**src/rtl/pipo_arb_pkg.sv**
```systemverilog
// Shared types for the PIPO write arbiter: FSM state encoding.
package pipo_arb_pkg;

  typedef enum logic [1:0] {
    IDLE  = 2'd0,
    GRANT = 2'd1,
    ACK   = 2'd2
  } arb_state_e;

endpackage

```
**src/rtl/pipo_reg.sv**
```systemverilog
// WIDTH-bit parallel-in/parallel-out holding register with load enable
// and asynchronous active-low clear.
module pipo_reg #(
  parameter int WIDTH = 4
) (
  input  logic             clk,
  input  logic             reset,
  input  logic             load,
  input  logic [WIDTH-1:0] d,
  output logic [WIDTH-1:0] q
);

  logic [WIDTH-1:0] data_q;

  always_ff @(posedge clk or negedge reset) begin
    if (!reset) begin
      data_q <= '0;
    end else if (load) begin
      data_q <= d;
    end
  end

  assign q = data_q;

endmodule

```
**src/rtl/pipo_write_arbiter.sv**
```systemverilog
// Round-robin arbiter granting NUM_REQ requesters single-word writes into
// one shared PIPO register, with a one-cycle ack per completed write.
module pipo_write_arbiter
  import pipo_arb_pkg::*;
#(
  parameter  int NUM_REQ = 4,
  parameter  int WIDTH   = 4,
  localparam int IDXW    = $clog2(NUM_REQ)
) (
  input  logic                     clk,
  input  logic                     reset,
  input  logic [NUM_REQ-1:0]       req,
  input  logic [NUM_REQ*WIDTH-1:0] data_in,
  output logic [NUM_REQ-1:0]       gnt,
  output logic [NUM_REQ-1:0]       ack,
  output logic [WIDTH-1:0]         q,
  output logic                     q_valid,
  output logic [IDXW-1:0]          owner
);

  arb_state_e         state_q;
  logic [NUM_REQ-1:0] gnt_q;
  logic [NUM_REQ-1:0] ack_q;
  logic [IDXW-1:0]    ptr_q;
  logic [IDXW-1:0]    owner_q;
  logic               q_valid_q;
  logic               load;
  logic [WIDTH-1:0]   load_d;
  logic [IDXW-1:0]    pick_d;

  // First asserted request strictly after p, wrapping; p itself is checked last.
  function automatic logic [IDXW-1:0] rr_pick(input logic [NUM_REQ-1:0] r,
                                              input logic [IDXW-1:0]    p);
    logic [IDXW-1:0] w;
    logic            found;
    int              idx;
    w     = '0;
    found = 1'b0;
    for (int i = 1; i <= NUM_REQ; i++) begin
      idx = (int'(p) + i) % NUM_REQ;
      if (!found && r[idx]) begin
        w     = IDXW'(idx);
        found = 1'b1;
      end
    end
    return w;
  endfunction

  function automatic logic [NUM_REQ-1:0] onehot(input logic [IDXW-1:0] i);
    logic [NUM_REQ-1:0] v;
    v = '0;
    for (int k = 0; k < NUM_REQ; k++) begin
      if (IDXW'(k) == i) v[k] = 1'b1;
    end
    return v;
  endfunction

  assign pick_d = rr_pick(req, ptr_q);

  // ptr_q holds the current winner while in GRANT/ACK.
  assign load   = (state_q == GRANT) && req[ptr_q];
  assign load_d = data_in[ptr_q*WIDTH +: WIDTH];

  always_ff @(posedge clk or negedge reset) begin
    if (!reset) begin
      state_q   <= IDLE;
      gnt_q     <= '0;
      ack_q     <= '0;
      ptr_q     <= IDXW'(NUM_REQ - 1);
      owner_q   <= '0;
      q_valid_q <= 1'b0;
    end else begin
      case (state_q)
        IDLE: begin
          if (|req) begin
            gnt_q   <= onehot(pick_d);
            ptr_q   <= pick_d;
            state_q <= GRANT;
          end else begin
            gnt_q <= '0;
          end
        end
        GRANT: begin
          if (req[ptr_q]) begin
            owner_q   <= ptr_q;
            q_valid_q <= 1'b1;
            ack_q     <= gnt_q;
            state_q   <= ACK;
          end else begin
            gnt_q   <= '0;
            state_q <= IDLE;
          end
        end
        ACK: begin
          ack_q   <= '0;
          gnt_q   <= '0;
          state_q <= IDLE;
        end
        default: begin
          ack_q   <= '0;
          gnt_q   <= '0;
          state_q <= IDLE;
        end
      endcase
    end
  end

  pipo_reg #(.WIDTH(WIDTH)) u_reg (
    .clk   (clk),
    .reset (reset),
    .load  (load),
    .d     (load_d),
    .q     (q)
  );

  assign gnt     = gnt_q;
  assign ack     = ack_q;
  assign q_valid = q_valid_q;
  assign owner   = owner_q;

endmodule

```
**config.mk**
```make
export PLATFORM = asap7
export DESIGN_NAME = pipo_write_arbiter
export DESIGN_NICKNAME = d
export VERILOG_FILES = /design/src/rtl/pipo_arb_pkg.sv /design/src/rtl/pipo_reg.sv /design/src/rtl/pipo_write_arbiter.sv
export SDC_FILE = /design/constraint.sdc
export NUM_CORES = 1
export LEC_CHECK = 0
export BUFFER_PORTS_ARGS = -buffer_cell BUFx2_ASAP7_75t_R
export CAP_MARGIN = 40
export CORE_UTILIZATION = 40
export CORNER = BC
export CTS_BUF_LIST = BUFx4_ASAP7_75t_R
export CTS_CLUSTER_DIAMETER = 30
export CTS_CLUSTER_SIZE = 28
export DETAILED_ROUTE_END_ITERATION = 8
export PLACE_DENSITY_LB_ADDON = 0.25
export SLEW_MARGIN = 20
export SYNTH_ARGS = -nofsm -noshare
export SYNTH_HDL_FRONTEND = slang
export SYNTH_HIERARCHICAL = 1
export SYNTH_MINIMUM_KEEP_SIZE = 0
export SYNTH_SLANG_ARGS = --single-unit
```
**constraint.sdc**
```tcl
# times in ps, capacitances in fF
create_clock -name clk -period 520 [get_ports clk]
set_input_delay 156 -clock clk [delete_from_list [all_inputs] [get_ports clk]]
set_output_delay 156 -clock clk [all_outputs]
set_load 1 [all_outputs]
```
==> results of run 1 <==
==> cells by family (layout without fill, tap and decap cells) <==
group | Yosys count | after routing | synth area share
AO/OA/AOI/OAI | 37 | 37 | 0.2582
buffers and inverters | 31 | 66 | 0.1136
AND/OR/NAND/NOR | 30 | 30 | 0.1703
flip-flops | 19 | 19 | 0.4524
other | 2 | 19 | 0.005495
==> power groups by stage <==
stage               registers (W)  clock network [W]  logic [W]
global route             0.000119          0.0000366   0.000179
floorplan                0.000105                  0   0.000160
CTS                      0.000118          0.0000352   0.000171
global placement         0.000118                  0   0.000169
detailed placement       0.000119                  0   0.000171
finish                   0.000117          0.0000347   0.000169
==> through the flow <==
step,std cells,setup WS (ps),power [W],util
6_report,217,215.5,0.0003210,0.5255
5_1_grt,217,207.3,0.0003347,0.5255
4_1_cts,217,214.9,0.0003240,0.5255
3_5_place_dp,213,174.5,0.0002899,0.5150
3_3_place_gp,213,178.9,0.0002876,0.5150
2_1_floorplan,136,242.8,0.0002650,-
==> area by class of cell <==
cell class,count,area share
repair buffers,36,0.1284
tie cells,19,0.04066
multi-input cells,67,0.3338
clock buffers,4,0.01997
well taps,46,0.06562
inverters,26,0.05920
flip-flops and latches,19,0.3524
==> registers in the layout (all words and copies together), names as in the netlist <==
signal   count
ack          4
gnt          4
u_reg/q      4
owner        2
ptr_q        2
state_q      2
q_valid      1
==> how the worst max path moves through the flow <==
stage,startpoint,to,slack [ps],depth (start not counted)
final,req[2],gnt[3]$_DFFE_PN0P_,215,6
after global placement,req[2],gnt[2]$_DFFE_PN0P_,179,6
after CTS,req[2],gnt[3]$_DFFE_PN0P_,215,6
after detailed placement,req[2],gnt[3]$_DFFE_PN0P_,174,6
after floorplan,req[0],u_reg/q[0]$_DFFE_PN0P_,243,7
after global routing,req[2],gnt[3]$_DFFE_PN0P_,207,6
==> per-layer routing <==
layer | routed length, µm | vias to the layer above
M7 | 0 | -
M6 | 0 | 0
M5 | 23 | 0
M4 | 25 | 31
M3 | 145 | 71
M2 | 97 | 589
M1 | - | 470
==> critical path, stage by stage <==
cell and delay (ps):
BUFx2_ASAP7_75t_R 14, NAND2x1_ASAP7_75t_R 6, OA211x2_ASAP7_75t_R 28, OR4x1_ASAP7_75t_R 59
INVx2_ASAP7_75t_R 36, AO32x1_ASAP7_75t_R 27
==> placed cells by master (no fill, tap or decap), types with 2 or more instances in the layout <==
cell,instances
OR2x2_ASAP7_75t_R,8
AO21x2_ASAP7_75t_R,4
TIEHIx1_ASAP7_75t_R,19
DFFASRHQNx1_ASAP7_75t_R,19
AO32x1_ASAP7_75t_R,3
AO21x1_ASAP7_75t_R,9
OA21x2_ASAP7_75t_R,8
OR3x1_ASAP7_75t_R,2
AO22x1_ASAP7_75t_R,2
BUFx4_ASAP7_75t_R,4
OAI22x1_ASAP7_75t_R,6
NAND2x1_ASAP7_75t_R,5
NOR2x1_ASAP7_75t_R,4
AND2x2_ASAP7_75t_R,8
OA211x2_ASAP7_75t_R,3
BUFx2_ASAP7_75t_R,36
INVx1_ASAP7_75t_R,24
==> out/summary.log, run 1 <==
[outcome] run status complete, no violations
[global_routing] vias in the first global route 1207
[finish] number of diodes 0
[yosys] Gate Count Post-Synth 119
[clocking] count of clock tree sinks 19
[global_routing] M2 track demand over resource in global routing 0.1066
[clocking] clock tree from TritonCTS done
[yosys] Synthesis Warnings 33
[yosys] flip-flop and latch count after synthesis 19
[critical_path] R2R Path Start ptr_q[0]$_DFFE_PN1P_
[critical_path] worst reg2reg path depth 5
[routing] number of iterations in the first detailed-routing pass 2
[worst_hold_path] Worst Hold Launch gnt[2]$_DFFE_PN0P_
[yosys] area fraction of the dominant cell type after synthesis 0.4524
[timing] Sum Neg Setup Slack 0 ps
[critical_path] arrival time of the worst setup path 329 ps
[yosys] Mapped Area 15.92 µm²
[routing] Detail Route Antenna Nets 0
[routing] DRC marker count from the first detailed-route iteration 19
[finish] total non-filler cell area in the finished layout 20.44 µm²
[critical_path] Max FO, Critical Path 12
[run] max_cap viols 0
[critical_path] required arrival time at the worst endpoint 545 ps
[timing] maximum frequency from static timing analysis 3284 MHz
[critical_path] type of element capturing the critical path register
[pwr] cell internal power dissipation 0.0001976 W
[clocking] post_cts resized 0
[worst_hold_path] endpoint with the worst hold slack ack[2]$_DFFE_PN0P_
[clocking] setup fix buffers added after clock tree synthesis 0
[worst_hold_path] number of stages on the worst hold path 1
[global_routing] sum of overflow across all layers after global routing 0
[yosys] sequential fraction of the synthesis area 0.4524
[clocking] clock transition at the register clock pins on the worst setup and hold paths after CTS 15 ps
[yosys] Post-synth top flop DFFASRHQNx1_ASAP7_75t_R
[yosys] ys async rst share 1.000
[clocking] number of buffers inserted during clock tree synthesis 3
[clocking] CTS hold repair buffers 0
[routing] vias per cell 5.350
[finish] footprint of the flip-flops and latches 7.203 µm²
[pwr] share of total power consumed by net switching 0.3843
[clocking] Clock H-tree levels 1
[placement] input/output buffers 36
[floorplan] count of boundary I/O pins 37
[placement] placed wire-length estimate 246.3 µm
[finish] fraction of layout instances using a drive strength above 1 0.4269
[timing] shortest clock period the worst path allows after layout 304.5 ps
[floorplan] die outline width 8.308 µm
[floorplan] overall die height 8.308 µm
[finish] area growth from synthesis to layout 28.39%
[finish] count of filler cells inserted in the layout 217
[timing] number of pins exceeding their max-slew limit in the final report 0
[timing] Tcrit/Tclk final 0.5856
[timing] actual transition at the worst max-transition pin 91.53 ps
[timing] max_slew headroom 0.7140
[pwr] part of the power in the clock network 0.108
[floorplan] Std-Cell Core Area 38.90 µm²
[global_routing] maximum number of pins on one net before global-route repair 20
[yosys] most frequent cell after synthesis INVx1_ASAP7_75t_R
[finish] multi-input logic area 6.823 µm²
[global_routing] GRT busiest layer M3
[critical_path] worst setup path category in2reg
[pwr] switching power summed over all nets 0.0001234 W
[worst_hold_path] Worst Hold Class reg2reg
[yosys] post-synth cell types 25
[floorplan] Total Die Area 69.02 µm²
[routing] average wire per standard cell 1.346 µm
[clocking] maximum buffer depth of the clock tree 2
[global_routing] wire length of the first global-routing pass 497 µm
[floorplan] effective utilization at floorplan 0.4093
[pwr] power per cell area 15710 mW/mm²
[pwr] peak supply drop 0.004093 V
[critical_path] flop2flop setup slack 263 ps
[routing] total routed wirelength 292 µm
[floorplan] site row count 23
[placement] routability congestion estimate from global placement 0.4719
[timing] unrepaired setup endpoints after global routing false
[clocking] root buf cell BUFx4_ASAP7_75t_R
[yosys] cells taking the most area after synthesis DFFASRHQNx1_ASAP7_75t_R, INVx1_ASAP7_75t_R, OAI22x1_ASAP7_75t_R, OA21x2_ASAP7_75t_R, AO21x1_ASAP7_75t_R
[critical_path] endpoint of the worst-slack reg-to-reg timing path gnt[3]$_DFFE_PN0P_
[global_routing] M3 global-route usage 0.1241
[yosys] Syn Area/Cell 0.1338 µm²
[global_routing] M4 capacity usage during global routing 0.02500
[critical_path] sort of element at the start of the critical path input pin
[yosys] area leader, netlist DFFASRHQNx1_ASAP7_75t_R
[pwr] portion of total power attributed to combinational logic 0.527
[routing] DR vias 1161
[clocking] Clk Latency, worst-skew pair 38 ps
[timing] Hold Vio Cnt, Final 0
[routing] DR DRC count 0
[pwr] power share of the sequential group 0.365
[global_routing] combined global-route utilization of all metal layers 0.05765
[pwr] Lkg Pwr 9.322 nW
[timing] Min Hold Slack 37.75 ps
[timing] number of setup violations in the final report 0
[yosys] Post-synth top cells INVx1_ASAP7_75t_R, DFFASRHQNx1_ASAP7_75t_R, AO21x1_ASAP7_75t_R
[finish] Net count, final 194
[placement] Placed Instance Area 20.03 µm²
[timing] setup clock skew after layout 1.582 ps
Note: power is estimated with default switching activity, not from simulation.
==> run 2, diff against run 1 <==
ABC_AREA = 1   (was unset)
clock period = 305 ps   (was 520 ps; I/O delays follow)
==> out/summary.log, run 2 <==
[outcome] run status complete, no violations
[critical_path] arrival time of the worst setup path 277 ps [-53 ps]
[timing] actual transition at the worst max-transition pin 75.57 ps [-15.96 ps]
[clocking] setup fix buffers added after clock tree synthesis 0 [unchanged]
[yosys] post-synth cell types 26 [+4.0%]
[routing] total routed wirelength 356 µm [+22%]
[critical_path] WP depth 8 [+2]
[routing] DRC marker count from the first detailed-route iteration 33 [+14]
[clocking] root buf cell BUFx4_ASAP7_75t_R
[global_routing] combined global-route utilization of all metal layers 0.05573 [-0.001913]
[clocking] clock transition at the register clock pins on the worst setup and hold paths after CTS 16 ps [about the same]
[timing] Final WS setup 63.43 ps [-152.0 ps]
[placement] placed wire-length estimate 302.7 µm [+23%]
[finish] number of diodes 0 [unchanged]
[clocking] clock tree from TritonCTS done
[timing] max_slew headroom 0.7638 [+0.04988]
[routing] Detail Route Antenna Nets 0 [unchanged]
[floorplan] die outline width 9.342 µm [+12%]
[pwr] share of total power consumed by net switching 0.4862 [+0.1019]
[finish] total non-filler cell area in the finished layout 26.23 µm² [+28%]
[placement] routability congestion estimate from global placement 0.5062 [+7.3%]
[critical_path] sort of element at the start of the critical path register
[yosys] area fraction of the dominant cell type after synthesis 0.3340 [-0.1184]
[pwr] cell internal power dissipation 0.0003783 W [+91%]
[pwr] power per cell area 28070 mW/mm² [+79%]
[placement] input/output buffers 36 [unchanged]
[yosys] sequential fraction of the synthesis area 0.3340 [-0.1184]
[routing] Routed M4 length 26 µm [+4.0%]
[finish] Net count, final 239 [+23%]
[floorplan] overall die height 9.342 µm [+12%]
[finish] most frequent cells in the layout BUFx2_ASAP7_75t_R, INVx1_ASAP7_75t_R, DFFASRHQNx1_ASAP7_75t_R, TIEHIx1_ASAP7_75t_R, OAI21x1_ASAP7_75t_R
[critical_path] Max stage delay cell, worst path DFFASRHQNx1_ASAP7_75t_R
[placement] Placed Instance Area 25.82 µm² [+29%]
[placement] Setup Slack @ Placement 34.14 ps [-140.3 ps]
[run] max_cap viols 0 [unchanged]
[critical_path] Buf+Inv Stages, Crit Path 2 [unchanged]
[critical_path] ordered cell list for the critical path NAND2x1 -> INVx1 -> OAI21x1 -> AO21x2 -> NOR2x2 -> BUFx3 -> NAND2x2 -> OAI21x1
[clocking] maximum buffer depth of the clock tree 2 [unchanged]
[timing] number of pins exceeding their max-slew limit in the final report 0 [unchanged]
[clocking] CTS hold repair buffers 0 [unchanged]
[pwr] peak supply drop 0.004935 V [+21%]
[floorplan] Total Die Area 87.27 µm² [+26%]
[floorplan] Std-Cell Core Area 51.18 µm² [+32%]
[timing] unrepaired setup endpoints after global routing false
[routing] DR DRC count 0 [unchanged]
[critical_path] required arrival time at the worst endpoint 340 ps [-205 ps]
[pwr] power share of the sequential group 0.232 [-0.133]
[clocking] Clk Latency, worst-skew pair 38 ps [about the same]
[global_routing] maximum number of pins on one net before global-route repair 20 [unchanged]
[worst_hold_path] number of stages on the worst hold path 1 [unchanged]
[yosys] Gate Count Post-Synth 160 [+34%]
[timing] Hold Vio Cnt, Final 0 [unchanged]
[routing] WL M3 161 µm [+11%]
[critical_path] Max FO, Critical Path 15 [+3]
[routing] average wire per standard cell 1.328 µm [-1.3%]
[floorplan] count of boundary I/O pins 37 [unchanged]
[pwr] portion of total power attributed to combinational logic 0.686 [+0.159]
[finish] most common cell after layout, fill and taps aside BUFx2_ASAP7_75t_R
[global_routing] vias in the first global route 1417 [+17%]
[pwr] part of the power in the clock network 0.082 [-0.026]
[yosys] ys async rst share 1.000 [unchanged]
[timing] maximum frequency from static timing analysis 4140 MHz
[floorplan] site row count 26 [+13%]
[yosys] area leader, netlist DFFASRHQNx1_ASAP7_75t_R
[global_routing] wire length of the first global-routing pass 633 µm [+27%]
[critical_path] worst reg2reg path depth 8 [+3]
[yosys] Post-synth top flop DFFASRHQNx1_ASAP7_75t_R
[routing] M2 wire length 136 µm [+40%]
[floorplan] effective utilization at floorplan 0.4214 [+0.01208]
[timing] Tcrit/Tclk final 0.7920
[routing] DR vias 1430 [+23%]
[yosys] Post-synth top cells INVx1_ASAP7_75t_R, DFFASRHQNx1_ASAP7_75t_R, OAI21x1_ASAP7_75t_R, NAND2x1_ASAP7_75t_R, NAND2x2_ASAP7_75t_R
[worst_hold_path] Worst Hold Class reg2reg
[critical_path] cell repeated most along the worst path OAI21x1_ASAP7_75t_R
[finish] fraction of layout instances using a drive strength above 1 0.4213 [-0.005604]
[timing] number of setup violations in the final report 0 [unchanged]
[clocking] count of clock tree sinks 19 [unchanged]
[yosys] flip-flop and latch count after synthesis 19 [unchanged]
[critical_path] Max stage delay on crit path 71 ps [+13 ps]
[yosys] most frequent cell after synthesis INVx1_ASAP7_75t_R
[critical_path] kind of cell adding the most delay to the critical path flip-flops
[finish] area growth from synthesis to layout 21.64%
[pwr] Lkg Pwr 13.35 nW [+43%]
[yosys] Mapped Area 21.56 µm² [+35%]
[critical_path] type of element capturing the critical path register
[clocking] post_cts resized 0 [unchanged]
[clocking] Clock H-tree levels 1 [unchanged]
[pwr] switching power summed over all nets 0.0003579 W [+190%]
[critical_path] worst setup path category reg2reg
[yosys] cells taking the most area after synthesis DFFASRHQNx1_ASAP7_75t_R, NAND2x2_ASAP7_75t_R, OAI21x1_ASAP7_75t_R, NAND2x1_ASAP7_75t_R, INVx1_ASAP7_75t_R
[yosys] Syn Area/Cell 0.1348 µm² [+0.74%]
[finish] final cell utilization of the core 0.5125 [-0.01295]
[timing] shortest clock period the worst path allows after layout 241.6 ps
[yosys] Synthesis Warnings 33 [unchanged]
[routing] vias per cell 5.336 [-0.27%]
[timing] Sum Neg Setup Slack 0 ps [unchanged]
[global_routing] sum of overflow across all layers after global routing 0 [unchanged]
[routing] number of iterations in the first detailed-routing pass 2 [unchanged]
[clocking] number of buffers inserted during clock tree synthesis 3 [unchanged]
[timing] setup clock skew after layout 1.486 ps [-0.09578 ps]
## run 2: changes by cell type in the layout (fill, tap and decap cells not counted), moves of 4 or more
cell and delta:
OAI21x1_ASAP7_75t_R +16, NAND2x2_ASAP7_75t_R +13, NAND2x1_ASAP7_75t_R +8, AOI21x1_ASAP7_75t_R +6, BUFx3_ASAP7_75t_R +6, NOR2x1_ASAP7_75t_R +6, NOR2x2_ASAP7_75t_R +6, OAI22x1_ASAP7_75t_R -6
AO21x1_ASAP7_75t_R -4, OA21x2_ASAP7_75t_R -4, OR2x2_ASAP7_75t_R -4
## run 2: area by class of cell
| class | count | area, µm² |
|---|---|---|
| inverter | 29 | 1.371 |
| tie | 19 | 0.8311 |
| timing repair buffer | 42 | 3.149 |
| sequential | 19 | 7.203 |
| tap | 52 | 1.516 |
| multi-input combinational | 103 | 11.75 |
| fill | 294 | 24.95 |
| clock buffer | 4 | 0.4082 |
## run 2: metal layers
layer  part of all wire  vias up  track usage
M3                 0.45       66       0.1008
M1                    -      594            -
M2                 0.38      744       0.1216
M4                0.073       26      0.01641
M5                0.090        0      0.03622
M7                    0        -            0
M6                    0        0            0
## run 2: cell families (layout without fill, tap and decap cells)
group,Yosys count,in the layout,share of synthesized area
xor gates and xnor gates,1,1,0.007437
AOI/OAI and AO/OA,44,44,0.2333
other,2,19,0.004057
and+or+nand+nor,58,58,0.3043
DFF,19,19,0.3340
buffers and inverters,36,75,0.1170
## run 2: per-stage QoR
stage	hold WS (ps)	power, W	cells
final	38.12	0.0007362	268
after floorplan	35.93	0.0006425	177
after global routing	38.79	0.0007707	268
after detailed placement	37.96	0.0006839	264
after global placement	37.96	0.0006821	264
after CTS	38.17	0.0007424	268
## run 2: final timing paths
path                                              from                      to  slack (ps)
worst min register to register  u_reg/q[0]$_DFFE_PN0P_  u_reg/q[0]$_DFFE_PN0P_          38
worst max-delay path              ptr_q[0]$_DFFE_PN1P_  u_reg/q[3]$_DFFE_PN0P_          63
worst min-delay path            u_reg/q[0]$_DFFE_PN0P_  u_reg/q[0]$_DFFE_PN0P_          38
min in group asynchronous                        reset      ack[0]$_DFFE_PN0P_          60
max in group asynchronous                        reset    ptr_q[1]$_DFFE_PN1P_         211
worst max register to register    ptr_q[0]$_DFFE_PN1P_  u_reg/q[3]$_DFFE_PN0P_          63
## run 2: power groups by stage
stage                     Clock (W)  Sequential, W  Combinational, W
after detailed placement          0       0.000174          0.000510
after global placement            0       0.000173          0.000509
after CTS                 0.0000604       0.000171          0.000511
after floorplan                   0       0.000167          0.000475
final                     0.0000601       0.000171          0.000505
after global routing      0.0000636       0.000174          0.000534
==> run 3, diff against run 2 <==
ABC_AREA = 0   (was 1)
clock period = 205 ps   (was 305 ps; I/O delays follow)
==> out/summary.log, run 3 (synthesis results as in run 1) <==
[clocking] root buf cell BUFx4_ASAP7_75t_R
[clocking] clock tree from TritonCTS done
[critical_path] arrival time of the worst setup path 219 ps [-58 ps]
[routing] Routed M4 length 19 µm [-27%]
[finish] most common cell after layout, fill and taps aside BUFx2_ASAP7_75t_R
[critical_path] endpoint of the worst-slack reg-to-reg timing path gnt[2]$_DFFE_PN0P_
[placement] input/output buffers 36 [unchanged]
[floorplan] effective utilization at floorplan 0.4093 [-0.01208]
[pwr] power per cell area 40450 mW/mm² [+44%]
[floorplan] die outline width 8.308 µm [-11%]
[critical_path] Max FO, Critical Path 12 [-3]
[critical_path] required arrival time at the worst endpoint 231 ps [-109 ps]
[global_routing] sum of overflow across all layers after global routing 0 [unchanged]
[critical_path] sort of element at the start of the critical path register
[global_routing] vias in the first global route 1316 [-7.1%]
[critical_path] ordered cell list for the critical path NAND2x1 -> OA211x2 -> OR4x1 -> INVx2 -> AO32x1
[clocking] Clk Latency, worst-skew pair 38 ps [about the same]
[routing] average wire per standard cell 1.366 µm [+2.8%]
[clocking] clock transition at the register clock pins on the worst setup and hold paths after CTS 17 ps [about the same]
[routing] DRC marker count from the first detailed-route iteration 30 [-9.1%]
[pwr] total chip power 0.0008523 W [+16%]
[critical_path] worst reg2reg path depth 5 [-3]
[outcome] run status complete, no violations
[placement] routability congestion estimate from global placement 0.4767 [-5.8%]
[finish] count of filler cells inserted in the layout 214 [-27%]
[floorplan] count of boundary I/O pins 37 [unchanged]
[routing] M2 wire length 107 µm [-21%]
[floorplan] Std-Cell Core Area 38.90 µm² [-24%]
[finish] Net count, final 201 [-16%]
[placement] Placed Instance Area 20.56 µm² [-20%]
[clocking] maximum buffer depth of the clock tree 2 [unchanged]
[floorplan] site row count 23 [-12%]
[finish] number of diodes 0 [unchanged]
[critical_path] R2R Path Start ptr_q[0]$_DFFE_PN1P_
[critical_path] kind of cell adding the most delay to the critical path flip-flops
[clocking] Clock H-tree levels 1 [unchanged]
[floorplan] Total Die Area 69.02 µm² [-21%]
[global_routing] maximum number of pins on one net before global-route repair 20 [unchanged]
[pwr] peak supply drop 0.009740 V [+97%]
[clocking] CTS hold repair buffers 0 [unchanged]
[pwr] Lkg Pwr 9.911 nW [-26%]
[routing] number of iterations in the first detailed-routing pass 3 [+1]
[global_routing] combined global-route utilization of all metal layers 0.05858 [+0.002843]
[routing] highest metal layer used by the detailed router M5
[global_routing] wire length of the first global-routing pass 512 µm [-19%]
[floorplan] overall die height 8.308 µm [-11%]
[placement] placed wire-length estimate 256.9 µm [-15%]
[finish] total non-filler cell area in the finished layout 21.07 µm² [-20%]
[clocking] count of clock tree sinks 19 [unchanged]
[routing] vias per cell 5.371 [+0.65%]
[timing] maximum frequency from static timing analysis 5186 MHz [+25%]
[timing] number of pins exceeding their max-slew limit in the final report 0 [unchanged]
[worst_hold_path] Worst Hold Class in2async
[timing] number of setup violations in the final report 0 [unchanged]
[critical_path] Max stage delay on crit path 62 ps [-10 ps]
[timing] shortest clock period the worst path allows after layout 192.8 ps [-48.75 ps]
[critical_path] Buf+Inv Stages, Crit Path 1 [-1]
[timing] setup clock skew after layout 2.285 ps [+0.7989 ps]
[critical_path] Max stage delay cell, worst path DFFASRHQNx1_ASAP7_75t_R
[routing] Detail Route Antenna Nets 0 [unchanged]
[critical_path] type of element capturing the critical path register
[timing] max_slew headroom 0.8058 [+0.04198]
[timing] Tcrit/Tclk final 0.9406 [+0.1486]
[critical_path] worst setup path category reg2reg
[timing] Hold Vio Cnt, Final 0 [unchanged]
[finish] area growth from synthesis to layout 32.33%
[clocking] post_cts resized 0 [unchanged]
[routing] WL M3 153 µm [-5.0%]
[routing] total routed wirelength 306 µm [-14%]
[timing] actual transition at the worst max-transition pin 62.14 ps [-13.43 ps]
[clocking] number of buffers inserted during clock tree synthesis 3 [unchanged]
[critical_path] flop2flop setup slack 12 ps [-51 ps]
[timing] unrepaired setup endpoints after global routing false
[finish] most frequent cells in the layout BUFx2_ASAP7_75t_R, INVx1_ASAP7_75t_R, DFFASRHQNx1_ASAP7_75t_R, TIEHIx1_ASAP7_75t_R, AO21x1_ASAP7_75t_R
[routing] DR DRC count 0 [unchanged]
[run] max_cap viols 0 [unchanged]
[routing] DR vias 1203 [-16%]
[finish] fraction of layout instances using a drive strength above 1 0.4494 [+0.02814]
## run 3: changes by cell type in the layout (fill, tap and decap cells not counted), moves of 4 or more
cell,change
NAND2x1_ASAP7_75t_R,-8
OAI21x1_ASAP7_75t_R,-16
NOR2x1_ASAP7_75t_R,-6
AO21x1_ASAP7_75t_R,+4
NAND2x2_ASAP7_75t_R,-13
NOR2x2_ASAP7_75t_R,-6
OA21x2_ASAP7_75t_R,+4
OR2x2_ASAP7_75t_R,+4
AOI21x1_ASAP7_75t_R,-6
OAI22x1_ASAP7_75t_R,+6
## run 3: stage by stage
stage          cells  hold WS (ps)    util  setup TNS [ps]  worst slack [ps]
2_1_floorplan    136         35.71       -               0             22.26
3_3_place_gp     219         37.40  0.5285               0             2.380
3_5_place_dp     219         37.78  0.5285         -0.2283           -0.2283
4_1_cts          223         29.99  0.5379               0            0.4733
5_1_grt          224         30.23  0.5416               0             6.137
6_report         224         29.71  0.5416               0             12.17
## run 3: power by group
part	internal (W)	total, W	switching [W]
combinational	0.000268	0.000495	0.000227
clock	0.0000368	0.0000805	0.0000437
sequential	0.000220	0.000277	0.0000566
total	0.000525	0.000852	0.000328
## run 3: final cells by class
cell class | count | area [µm²] | area share
repair buffers | 43 | 3.295 | 0.1564
inverters | 26 | 1.210 | 0.05744
multi-input cells | 67 | 6.823 | 0.3239
clock buffers | 3 | 0.3062 | 0.01453
well taps | 46 | 1.341 | 0.06367
tie cells | 19 | 0.8311 | 0.03945
clock inverters | 1 | 0.05832 | 0.002768
flip-flops and latches | 19 | 7.203 | 0.3419
## run 3: routing by layer
layer | GRT usage | vias up
M1 | - | 484
M2 | 0.1068 | 638
M3 | 0.1259 | 52
M4 | 0.02500 | 29
M5 | 0.02883 | 0
M6 | 0 | 0
M7 | 0 | -
## run 3: worst max path at each step
stage	start	endpoint	cells after the start
floorplan	req[0]	u_reg/q[0]$_DFFE_PN0P_	7
global placement	req[2]	gnt[2]$_DFFE_PN0P_	6
detailed placement	req[2]	gnt[2]$_DFFE_PN0P_	6
CTS	ptr_q[1]$_DFFE_PN1P_	gnt[2]$_DFFE_PN0P_	5
global route	ptr_q[0]$_DFFE_PN1P_	gnt[2]$_DFFE_PN0P_	5
finish	ptr_q[0]$_DFFE_PN1P_	gnt[2]$_DFFE_PN0P_	5
## run 3: what timing repair did
action | 4_1_cts | 5_1_grt
endpoints found under the hold margin | 0 | 0
setup buffers | 0 | 1
endpoints found under the setup margin | 0 | 8
